--- src/rtl/rfid_tx_pkg.sv ---
// Shared types for the RFID backscatter transmit path: FSM states, FM0 half-bit phase
// and the default FIFO word width.
package rfid_tx_pkg;

   localparam int DATA_W_DEF = 8;

   typedef enum logic [2:0] {
      IDLE,
      LOAD,
      SHIFT,
      DUMMY,
      DONE
   } state_e;

   typedef enum logic {
      FIRST,
      SECOND
   } phase_e;

endpackage

--- src/rtl/fm0_encoder.sv ---
// FM0 level register: the level inverts at every bit boundary, and also mid-bit for a 0.
// During the end-of-signalling dummy-1 the mid-bit inversion is suppressed.
module fm0_encoder
   import rfid_tx_pkg::*;
(
   input  logic clk,
   input  logic reset,
   input  logic tick,
   input  logic phase,
   input  logic bit_val,
   input  logic dummy,
   input  logic clear,
   output logic level
);

   logic level_q, level_d;

   always_comb begin
      level_d = level_q;
      if (clear) begin
         level_d = 1'b0;
      end else if (tick) begin
         if (phase == FIRST) begin
            level_d = ~level_q;
         end else if (!dummy && !bit_val) begin
            level_d = ~level_q;
         end
      end
   end

   always_ff @(posedge clk or posedge reset) begin
      if (reset) begin
         level_q <= 1'b0;
      end else begin
         level_q <= level_d;
      end
   end

   assign level = level_q;

endmodule

--- src/rtl/fifo_fm0_tx.sv ---
// Drains the TX FIFO one word at a time and sends it MSB first as FM0, then the dummy-1,
// then pulses done. Words are chained with no gap while the FIFO stays non-empty.
module fifo_fm0_tx
   import rfid_tx_pkg::*;
#(
   parameter int DATA_W = DATA_W_DEF
) (
   input  logic              clk,
   input  logic              reset,
   input  logic              en,
   input  logic              start,
   input  logic              half_tick,
   input  logic              fifo_empty,
   input  logic [DATA_W-1:0] fifo_data,
   output logic              fifo_read,
   output logic              fm0_out,
   output logic              busy,
   output logic              done
);

   localparam int CNT_W = (DATA_W > 1) ? $clog2(DATA_W) : 1;
   localparam logic [CNT_W-1:0] LAST_BIT = CNT_W'(DATA_W - 1);

   state_e            state_q, state_d;
   phase_e            phase_q, phase_d;
   logic [DATA_W-1:0] shreg_q, shreg_d;
   logic [CNT_W-1:0]  bit_cnt_q, bit_cnt_d;
   logic              enc_tick;

   always_comb begin
      state_d   = state_q;
      phase_d   = phase_q;
      shreg_d   = shreg_q;
      bit_cnt_d = bit_cnt_q;
      fifo_read = 1'b0;
      if (!en) begin
         state_d = IDLE;
         phase_d = FIRST;
      end else begin
         unique case (state_q)
            IDLE: begin
               if (start && !fifo_empty) begin
                  state_d = LOAD;
               end
            end
            LOAD: begin
               // The head word can vanish between request and pop; fall back quietly.
               if (!fifo_empty) begin
                  fifo_read = 1'b1;
                  shreg_d   = fifo_data;
                  bit_cnt_d = '0;
                  phase_d   = FIRST;
                  state_d   = SHIFT;
               end else begin
                  state_d = IDLE;
               end
            end
            SHIFT: begin
               if (half_tick) begin
                  if (phase_q == FIRST) begin
                     phase_d = SECOND;
                  end else begin
                     phase_d   = FIRST;
                     shreg_d   = {shreg_q[DATA_W-2:0], 1'b0};
                     bit_cnt_d = bit_cnt_q + 1'b1;
                     if (bit_cnt_q == LAST_BIT) begin
                        // Pop the next word on the very tick that ends this one.
                        if (!fifo_empty) begin
                           fifo_read = 1'b1;
                           shreg_d   = fifo_data;
                           bit_cnt_d = '0;
                        end else begin
                           state_d = DUMMY;
                        end
                     end
                  end
               end
            end
            DUMMY: begin
               if (half_tick) begin
                  if (phase_q == FIRST) begin
                     phase_d = SECOND;
                  end else begin
                     phase_d = FIRST;
                     state_d = DONE;
                  end
               end
            end
            DONE: begin
               state_d = IDLE;
            end
            default: begin
               state_d = IDLE;
            end
         endcase
      end
   end

   always_ff @(posedge clk or posedge reset) begin
      if (reset) begin
         state_q   <= IDLE;
         phase_q   <= FIRST;
         shreg_q   <= '0;
         bit_cnt_q <= '0;
      end else begin
         state_q   <= state_d;
         phase_q   <= phase_d;
         shreg_q   <= shreg_d;
         bit_cnt_q <= bit_cnt_d;
      end
   end

   assign enc_tick = en && half_tick && ((state_q == SHIFT) || (state_q == DUMMY));

   fm0_encoder u_enc (
      .clk     (clk),
      .reset   (reset),
      .tick    (enc_tick),
      .phase   (phase_q),
      .bit_val (shreg_q[DATA_W-1]),
      .dummy   (state_q == DUMMY),
      .clear   (!en),
      .level   (fm0_out)
   );

   assign busy = (state_q != IDLE);
   assign done = (state_q == DONE);

endmodule

--- config.mk ---
export PLATFORM = ihp-sg13g2
export DESIGN_NAME = fifo_fm0_tx
export DESIGN_NICKNAME = d
export VERILOG_FILES = /design/src/rtl/rfid_tx_pkg.sv /design/src/rtl/fm0_encoder.sv /design/src/rtl/fifo_fm0_tx.sv
export SDC_FILE = /design/constraint.sdc
export NUM_CORES = 1
export LEC_CHECK = 0
export CORE_AREA = 17 17 83 86
export DETAILED_ROUTE_END_ITERATION = 8
export DIE_AREA = 0 0 100 103
export DONT_BUFFER_PORTS = 1
export GPL_ROUTABILITY_DRIVEN = 0
export GPL_TIMING_DRIVEN = 0
export HOLD_SLACK_MARGIN = 0.05
export PLACE_DENSITY = 0.51
export SYNTH_ARGS = -nofsm -noshare
export SYNTH_HDL_FRONTEND = slang
export SYNTH_SLANG_ARGS = --single-unit
--- constraint.sdc ---
create_clock -name clk -period 2.6 [get_ports clk]
set_input_delay 0.26 -clock clk [delete_from_list [all_inputs] [get_ports clk]]
set_output_delay 0.26 -clock clk [all_outputs]
set_load 0.02 [all_outputs]
# --- Word-level counts from Yosys, hierarchy flattened ---
# Index checks and enable logic that the tools add are counted.
op_classes:
  add_sub_neg: 1
  n_bitwise: 1
  reduce_logical: 16
  eq_ne: 20
  n_mux: 37
op_table:
  columns: ["operator", "n"]
  rows:
  - ["$mux W8", 5]
  - ["$mux W3", 13]
  - ["$ne A3 B3 Y1 const B", 8]
  - ["$pmux W8 S2", 1]
  - ["$mux W1", 13]
  - ["$pmux W3 S4", 1]
  - ["$ne A3 B2 Y1 const B", 3]
  - ["$reduce_and A7 Y1", 1]
  - ["$eq A3 B2 Y1 const B", 2]
  - ["$eq A3 B3 Y1 const B", 2]
  - ["$ne A2 B2 Y1 const B", 3]
  - ["$pmux W3 S2", 1]
  - ["$reduce_and A5 Y1", 1]
  - ["$logic_and A1 B1 Y1", 4]
  - ["$pmux W1 S2", 2]
  - ["$add A3 B1 Y3 const B", 1]
  - ["$eq A3 B1 Y1 const B", 1]
  - ["$logic_not A1 Y1", 3]
  - ["$logic_not A3 Y1", 1]
  - ["$reduce_and A3 Y1", 1]
  - ["$reduce_bool A3 Y1", 1]
  - ["$mux W2", 1]
  - ["$ne A2 B1 Y1 const B", 1]
  - ["$reduce_and A2 Y1", 1]
  - ["other kinds (4)", 4]
totals:
  inputBits: 14
  wordCells: 80
  regBits: 16
  out_inout_bits: 4

# --- Longest topological paths before layout ---
# Gate-level depths: netlist of the first run.
logic_depth:
  depth_word: 7
  depth_mapped: 6

# --- Hierarchy ---
# A second synthesis of the first run with hierarchy kept.
unflattened:
  cells_unflattened: 91
  hier_area_um2: 1634.7
by_module_without_submodules:
  columns: ["mod", "cells_per_inst", "area_per_inst_um2", "instances", "seq_area_each_um2"]
  rows:
  - ["fifo_fm0_tx", 84, 1534.9, 1, 734.8]
  - ["fm0_encoder", 7, 99.8, 1, 49.0]

# --- Worst setup path before layout of the first run ---
# OpenSTA, ideal clock, no wires.
synth_timing:
  path_kind: "register to register"
  startpoint: "register state_q[0]"
  endpoint: "register shreg_q[7]"
  period_less_slack_ps: 1004
  setup_slack_ps: 1596
  required_ps: 2478
  setup_time_ps: 122
  t_arrival_ps: 882
  stages_incl_launch_ff: 6
  path_buffers: 0
  cell_sequence: "dfrbpq_1 > nor2_2 > nand2_1 > nor2_2 > mux2_1 > mux2_1"
synth_via:
  elab_chain_cells: 3
  word_cells_on_any_way: 8
synth_lines:
  columns: ["element", "line_no", "text"]
  rows:
  - ["start, declared", "fifo_fm0_tx.sv:24", "state_e state_q, state_d;"]
  - ["start signal, assigned", "fifo_fm0_tx.sv:106", "state_q <= state_d;"]
  - ["$eq A3 B2 Y1 or $eq A3 B1 Y1 (tied branches)", "fifo_fm0_tx.sv:40", "unique case (state_q)"]
  - ["$ne A2 B2 Y1 (no source line) or $reduce_bool A2 Y1 (tied branches)", null, null]
  - ["$reduce_and A5 Y1 (no source line)", null, null]
  - ["end signal, assigned", "fifo_fm0_tx.sv:108", "shreg_q <= shreg_d;"]
  - ["end, declared", "fifo_fm0_tx.sv:26", "logic [DATA_W-1:0] shreg_q, shreg_d;"]
# Several ways; a longest one is shown, not always the timed one.
# A chain may end at the register's enable or synchronous reset.

# --- Final worst setup path of the first run ---
layout_timing:
  startpoint: "register state_q[0]"
  endpoint: "register shreg_q[1]"
# The elaborated chain is that of the path after synthesis.

==> results.md, run 1 <==
* Status: completed
* Rel. slew slack at 91.02%
* Initial antenna violation count at 0
* Layout net count at 108
* Drt first-iter violations at 28
* Tap cell count at 0
* Hold endpoint: u_enc.level
* Min-Delay Path Depth at 1
* Ys Warns at 1
* Total clock sinks at 16
* CTS tree: done
* Synthesized cell area at between 0.0015 and 0.002 mm^2
* Setup CP Type: reg -> reg
* DR vias at 632
* Syn_nets at 98
* Die height at a little over 100 um
* Crit path DAT at 1400 ps
* FF-to-FF setup slack at 1270 ps
* CP Cell Sequence: nor2_2 > and4_2 > o21ai_1 > buf_4 > buf_1 > mux2_1
* CTS-repair resized insts at 0
* Die area at about 0.010 mm^2
* Max-fanout violation count at 0
* Cell taking the most area after synthesis: dfrbpq_1
* DRC viols at 0
* Drt first pass iters at 4
* Reg2Reg Depth at 6
* Die Span X at 100 um
* Via density at 6.870
* ANT nets after route at 0
* Tmin final at 1330 ps
* Max incr delay on CP at 270 ps
* Fill count at 275
* Clock latency on the worst-skew pair at around 180 ps
* Worst Tran Pin Value at 225.1 ps
* Core box area at about 0.0042 mm^2
* Clock slew at reported path FFs at 50 ps
* Synthesized area per cell at 18.27 um^2
* Slew Viols, Final at 0
* Worst-path fanout max at 8
* HP Class: in -> reg
* CP Launch Type: flip-flop
* CTS buffer count at 5
* Max-Cap Viols at 0
* Unrepaired setup endpoints after global routing: false
* Leakage at 0.1663 uW
* Placed Area at around 0.0016 mm^2
* Top FF cell, synth: dfrbpq_1
* Final std cell area, no fill at 0.001602 mm^2
* Largest net degree at the start of global routing at 9
* Clock skew at 5.145 ps
* Global route overflow at 0
* Yosys reg bits at 16
* Max H-tree Level at 2
* Port Buffers at 0
* Deepest clock path buffer count at 2
* First-pass GRT wire length at a little over 4 mm
* RR Endpoint: shreg_q[1]
* Synth top area share at 51.07%
* Fraction of layout instances using a drive strength above 1 at 10.87%
* # Post-CTS Setup Buffers at 0
* Hold Path Origin: en
* Register area share after synthesis at 51.07%
* Netlist cell types at 21
* Layout area overhead at 4.374%
* Hold buffer count at CTS at 0
* Period utilisation layout at 51.14%
* Post-Route Setup TNS at 0 ps
* # setup viols final at 0
* Reg area at 783.8 um^2
* Crit-path leading delay family: buffers and inverters
* Multi-input logic area at 709.4 um^2
* Worst VDD drop at around 0.0011 V
* Worst Path Buf+Inv at 2
* Num rows at 17
* HPWL Detailed at 1.950 mm
* Pre-CTS setup slack at about 1300 ps
* Crit. End Element: flip-flop
* Final core utilization at between 30% and 40%
* F_max at approximately 0.75 GHz
* Largest cells by area after synthesis: dfrbpq_1 51%, mux2_1 17%, o21ai_1 5.9%
* Hold Fails Final Rpt at 0
* Antenna cell count at 0
* CP startpoint: state_q[0]
* Vias in the first global route at 676
* Final worst slack at ~1300 ps
* Total GRT Usage at 3.893%
* Routed len/inst at 28.08 um
* Root buffer cell: buf_2
* Slowest cell on crit path: dfrbpq_1
* Drt total wl at 2.583 mm
* Cell area power density at approximately 340 mW/mm^2
* Worst EP required at 2670 ps
* Starting density of the core at between 30% and 40%
* Syn Inst Count at 84
* Top Ports at 18
* Critical register-to-register path startpoint: state_q[0]
==> cell type report <==
class | instances | share of cell area, %
buffer | 1 | 0.9060
multi-input combinational | 62 | 44.28
sequential | 16 | 48.92
clock buffer | 5 | 2.831
timing repair buffer | 3 | 1.359
inverter | 5 | 1.699
==> stage by stage <==
step | power (uW) | hold slack, ps | std cells
2_1_floorplan | 443.4 | 262.2 | 84
3_3_place_gp | 452.3 | 272.8 | 84
3_5_place_dp | 454.3 | 279.0 | 87
4_1_cts | 543.6 | 151.9 | 92
5_1_grt | 559.2 | 136.1 | 92
6_report | 539.2 | 158.9 | 92
==> logic make-up after synthesis <==
group / count (synthesis) / synth area share (%)
buffers and inverters: 6 / 2.719
muxes: 14 / 16.55
and+or+nand+nor: 31 / 19.03
AOI/OAI and AO/OA: 16 / 9.688
DFF: 16 / 51.07
xor gates and xnor gates: 1 / 0.9457
==> sequential cells by signal, indices dropped and copies added (netlist names) <==
name	count
shreg_q	8
bit_cnt_q	3
state_q	3
phase_q	1
u_enc.level	1
==> per-layer routing <==
| layer | wire (um) | part of all wire (%) | global-route usage, % |
|---|---|---|---|
| Metal2 | 1303 | 50 | 9.411 |
| Metal3 | 1213 | 47 | 6.424 |
| Metal4 | 66 | 2.6 | 0 |
| Metal5 | 0 | 0 | 0 |
==> report_power, final <==
group	total (uW)	switching [uW]	internal [uW]
Sequential	404	14.6	389
Combinational	45.8	18.0	27.8
Clock	89.7	51.6	38.0
==> worst max-delay path by stage <==
stage / endpoint / slack [ps] / depth (start not counted)
floorplan: shreg_q[7] / 1600 / 5
global placement: shreg_q[6] / 1440 / 5
detailed placement: shreg_q[5] / 1260 / 6
CTS: shreg_q[5] / 1250 / 6
global route: fifo_read / 1140 / 4
finish: shreg_q[1] / 1270 / 6
==> cells in the final DEF (no fill, tap or decap), drive strengths merged <==
cell | netlist | final
and4 | 1 | 1
and2 | 1 | 1
nor4 | 2 | 2
nand4 | 1 | 1
nand3 | 3 | 3
a22oi | 2 | 2
nor2b | 3 | 3
nand2b | 2 | 2
o21ai | 10 | 10
inv | 5 | 5
mux2 | 14 | 14
nor3 | 4 | 4
dfrbpq | 16 | 16
xnor2 | 1 | 1
buf | 1 | 9
nor2 | 7 | 7
and3 | 1 | 1
nand2 | 6 | 6
a21oi | 4 | 4
==> worst reg2reg max path, stage by stage, from the launching register on <==
cell,delay (ps)
dfrbpq_1,270
nor2_2,80
and4_2,130
o21ai_1,170
buf_4,160
buf_1,200
mux2_1,210
==> cell usage after synthesis (all sizes together), types with 2 or more instances <==
cell and n:
inv 5, mux2 14, dfrbpq 16, nor2 7, nand3 3, a22oi 2, nand2 6, nand2b 2
nor4 2, o21ai 10, a21oi 4, nor2b 3, nor3 4
No activity file was read; power rests on OpenSTA's default activity.
==> run 2: changes to the inputs <==
--- a/config.mk
+++ b/config.mk
@@ -12,7 +12,7 @@
 export GPL_ROUTABILITY_DRIVEN = 0
 export GPL_TIMING_DRIVEN = 0
 export HOLD_SLACK_MARGIN = 0.05
-export PLACE_DENSITY = 0.51
+export PLACE_DENSITY = 0.53
 export SYNTH_ARGS = -nofsm -noshare
 export SYNTH_HDL_FRONTEND = slang
 export SYNTH_SLANG_ARGS = --single-unit
==> constraint.sdc (replaced) <==
create_clock -name clk -period 1.1 [get_ports clk]
set_input_delay 0.11 -clock clk [delete_from_list [all_inputs] [get_ports clk]]
set_output_delay 0.11 -clock clk [all_outputs]
set_load 0.02 [all_outputs]
==> results.md, run 2 (synthesized netlist as in run 1, its figures left out) <==
* Drt first-iter violations at 38
* Slew Viols, Final at 0
* Slowest cell on crit path: dfrbpq_2
* Max H-tree Level at 2
* Drt first pass iters at 3
* Metal3 routed WL at 1.393 mm
* Clock latency on the worst-skew pair at 180 ps
* Die Span X at 100 um
* CTS buffer count at 5
* Vias in the first global route at 701
* Max-fanout violation count at 0
* Hold WS at between 80 and 90 ps
* Die area at 0.01030 mm^2
* Pre-CTS setup slack at -227.8 ps
* Clock skew at 7.515 ps
* Max incr delay on CP at 220 ps
* Largest Register: shreg_q
* Most common cell after layout, fill and taps aside: mux2_1
* Top Ports at 18
* Clk pwr share at 16.7%
* Worst EP required at around 1200 ps
* Core box area at 0.004195 mm^2
* Clock slew at reported path FFs at roughly 60 ps
* Crit path DAT at approximately 1100 ps
* Drt total wl at roughly 2.8 mm
* Unrepaired setup endpoints after global routing: true
* Seq pwr share at between 70% and 80%
* Period utilisation layout at 95.88%
* Sw Share at roughly 16%
* Global route overflow at 0
* Layout net count at around 120
* RR Endpoint: shreg_q[3]
* F_max at 0.9482 GHz
* Via density at 6.276
* CP Launch Type: flip-flop
* Critical register-to-register path startpoint: state_q[2]
* Internal at 1088 uW
* Reg2Reg Depth at 6
* Total GRT Usage at about 4.0%
* Wl on Metal2 at approximately 1.4 mm
* Die height at 103 um
* HP Class: in -> async
* Crit-path most repeated cell: buf_4
* Fraction of layout instances using a drive strength above 1 at 19.05%
* Num rows at 17
* HPWL Detailed at approximately 2.0 mm
* ANT nets after route at 0
* Deepest clock path buffer count at 2
* Routed len/inst at 26.21 um
* Worst VDD drop at 0.002258 V
* Top Registers: shreg_q: 8 flops, bit_cnt_q: 3 flops, state_q: 3 flops
* Status: completed
* Largest net degree at the start of global routing at 9
* First-pass GRT wire length at 4.334 mm
* Rel. slew slack at between 90% and 100%
* Starting density of the core at about 37%
* Cell area power density at 733.0 mW/mm^2
* Worst Tran Pin Value at 231.1 ps
* DRC viols at 0
* FF-to-FF setup slack at between 40 and 50 ps
* Port Buffers at 0
* Logic pwr share at 9.5%
* Root buffer cell: buf_2
* Tap cell count at 0
* Max reg flops at 8
* # setup viols final at 0
* DR vias at 659
* Worst-path fanout max at 8
* Setup CP Type: reg -> reg
* Leakage at 0.1607 uW
* Antenna cell count at 0
* Switching power at about 210 uW
* Hold Fails Final Rpt at 0
* Layout area overhead at 15.13%
* Total clock sinks at 16
* Final worst slack at 45.33 ps
* Commonest cells after routing, fill and taps aside: 14 x mux2_1, 12 x dfrbpq_1, 11 x buf_1
* Crit. End Element: flip-flop
* Tmin final at between 1000 and 1500 ps
* DR WL Metal4 at 6 um
* Max-Cap Viols at 0
* CTS tree: done
* CP Cell Sequence: nor2_2 > and4_2 > o21ai_1 > buf_4 > buf_4 > mux2_1
* Initial antenna violation count at 0
[run 2: area by class of cell]
class                      instances  area [um^2]
fill                             253         2428
sequential                        16        791.1
multi-input combinational         62        720.3
timing repair buffer              16        166.9
clock buffer                       5        45.36
inverter                           5        29.03
buffer                             1        14.52
[run 2: worst max-delay path, delay by kind of cell, from the launching register on]
kind	cells	cell delay (ps)
flops	1	220
mux	1	140
buf+inv	2	200
simple gates	2	290
compound gates	1	90
[run 2: how the worst max path moves through the flow]
stage	from	to	depth (start not counted)
after global routing	state_q[0]	shreg_q[3]	6
after CTS	state_q[0]	shreg_q[3]	6
after global placement	state_q[0]	shreg_q[3]	5
final	state_q[2]	shreg_q[3]	6
after floorplan	state_q[0]	shreg_q[7]	5
after detailed placement	state_q[0]	shreg_q[6]	6
[run 2: power by group through the flow]
stage,Clock [uW],Combinational (uW),Sequential [uW]
3_3_place_gp,0,103,967
4_1_cts,225,118,958
5_1_grt,246,137,965
6_report,217,123,956
3_5_place_dp,0,107,967
2_1_floorplan,0,92.1,956
[run 2: metrics by stage]
stage	instance area [um^2]	util, %	power, uW	TNS, ps	instances
after CTS	1696	40.44	1301	0	97
after floorplan	1535	-	1048	0	84
after detailed placement	1557	37.11	1075	-1584	87
final	1767	42.13	1295	0	105
after global placement	1535	36.59	1070	-444.9	84
after global routing	1767	42.13	1348	-72.00	105
[run 2: per-layer routing]
metal   track usage, %  share of wire [%]
Metal2           8.954                 49
Metal3           7.305                 51
Metal4               0               0.22
Metal5               0                  0
[run 2: repair_timing]
action,in CTS,in global routing
endpoints found under the hold margin,7,0
endpoints found under the setup margin,10,11
setup buffers,2,8
hold buffers,3,0
pin swaps,3,5
gates resized for setup,5,5
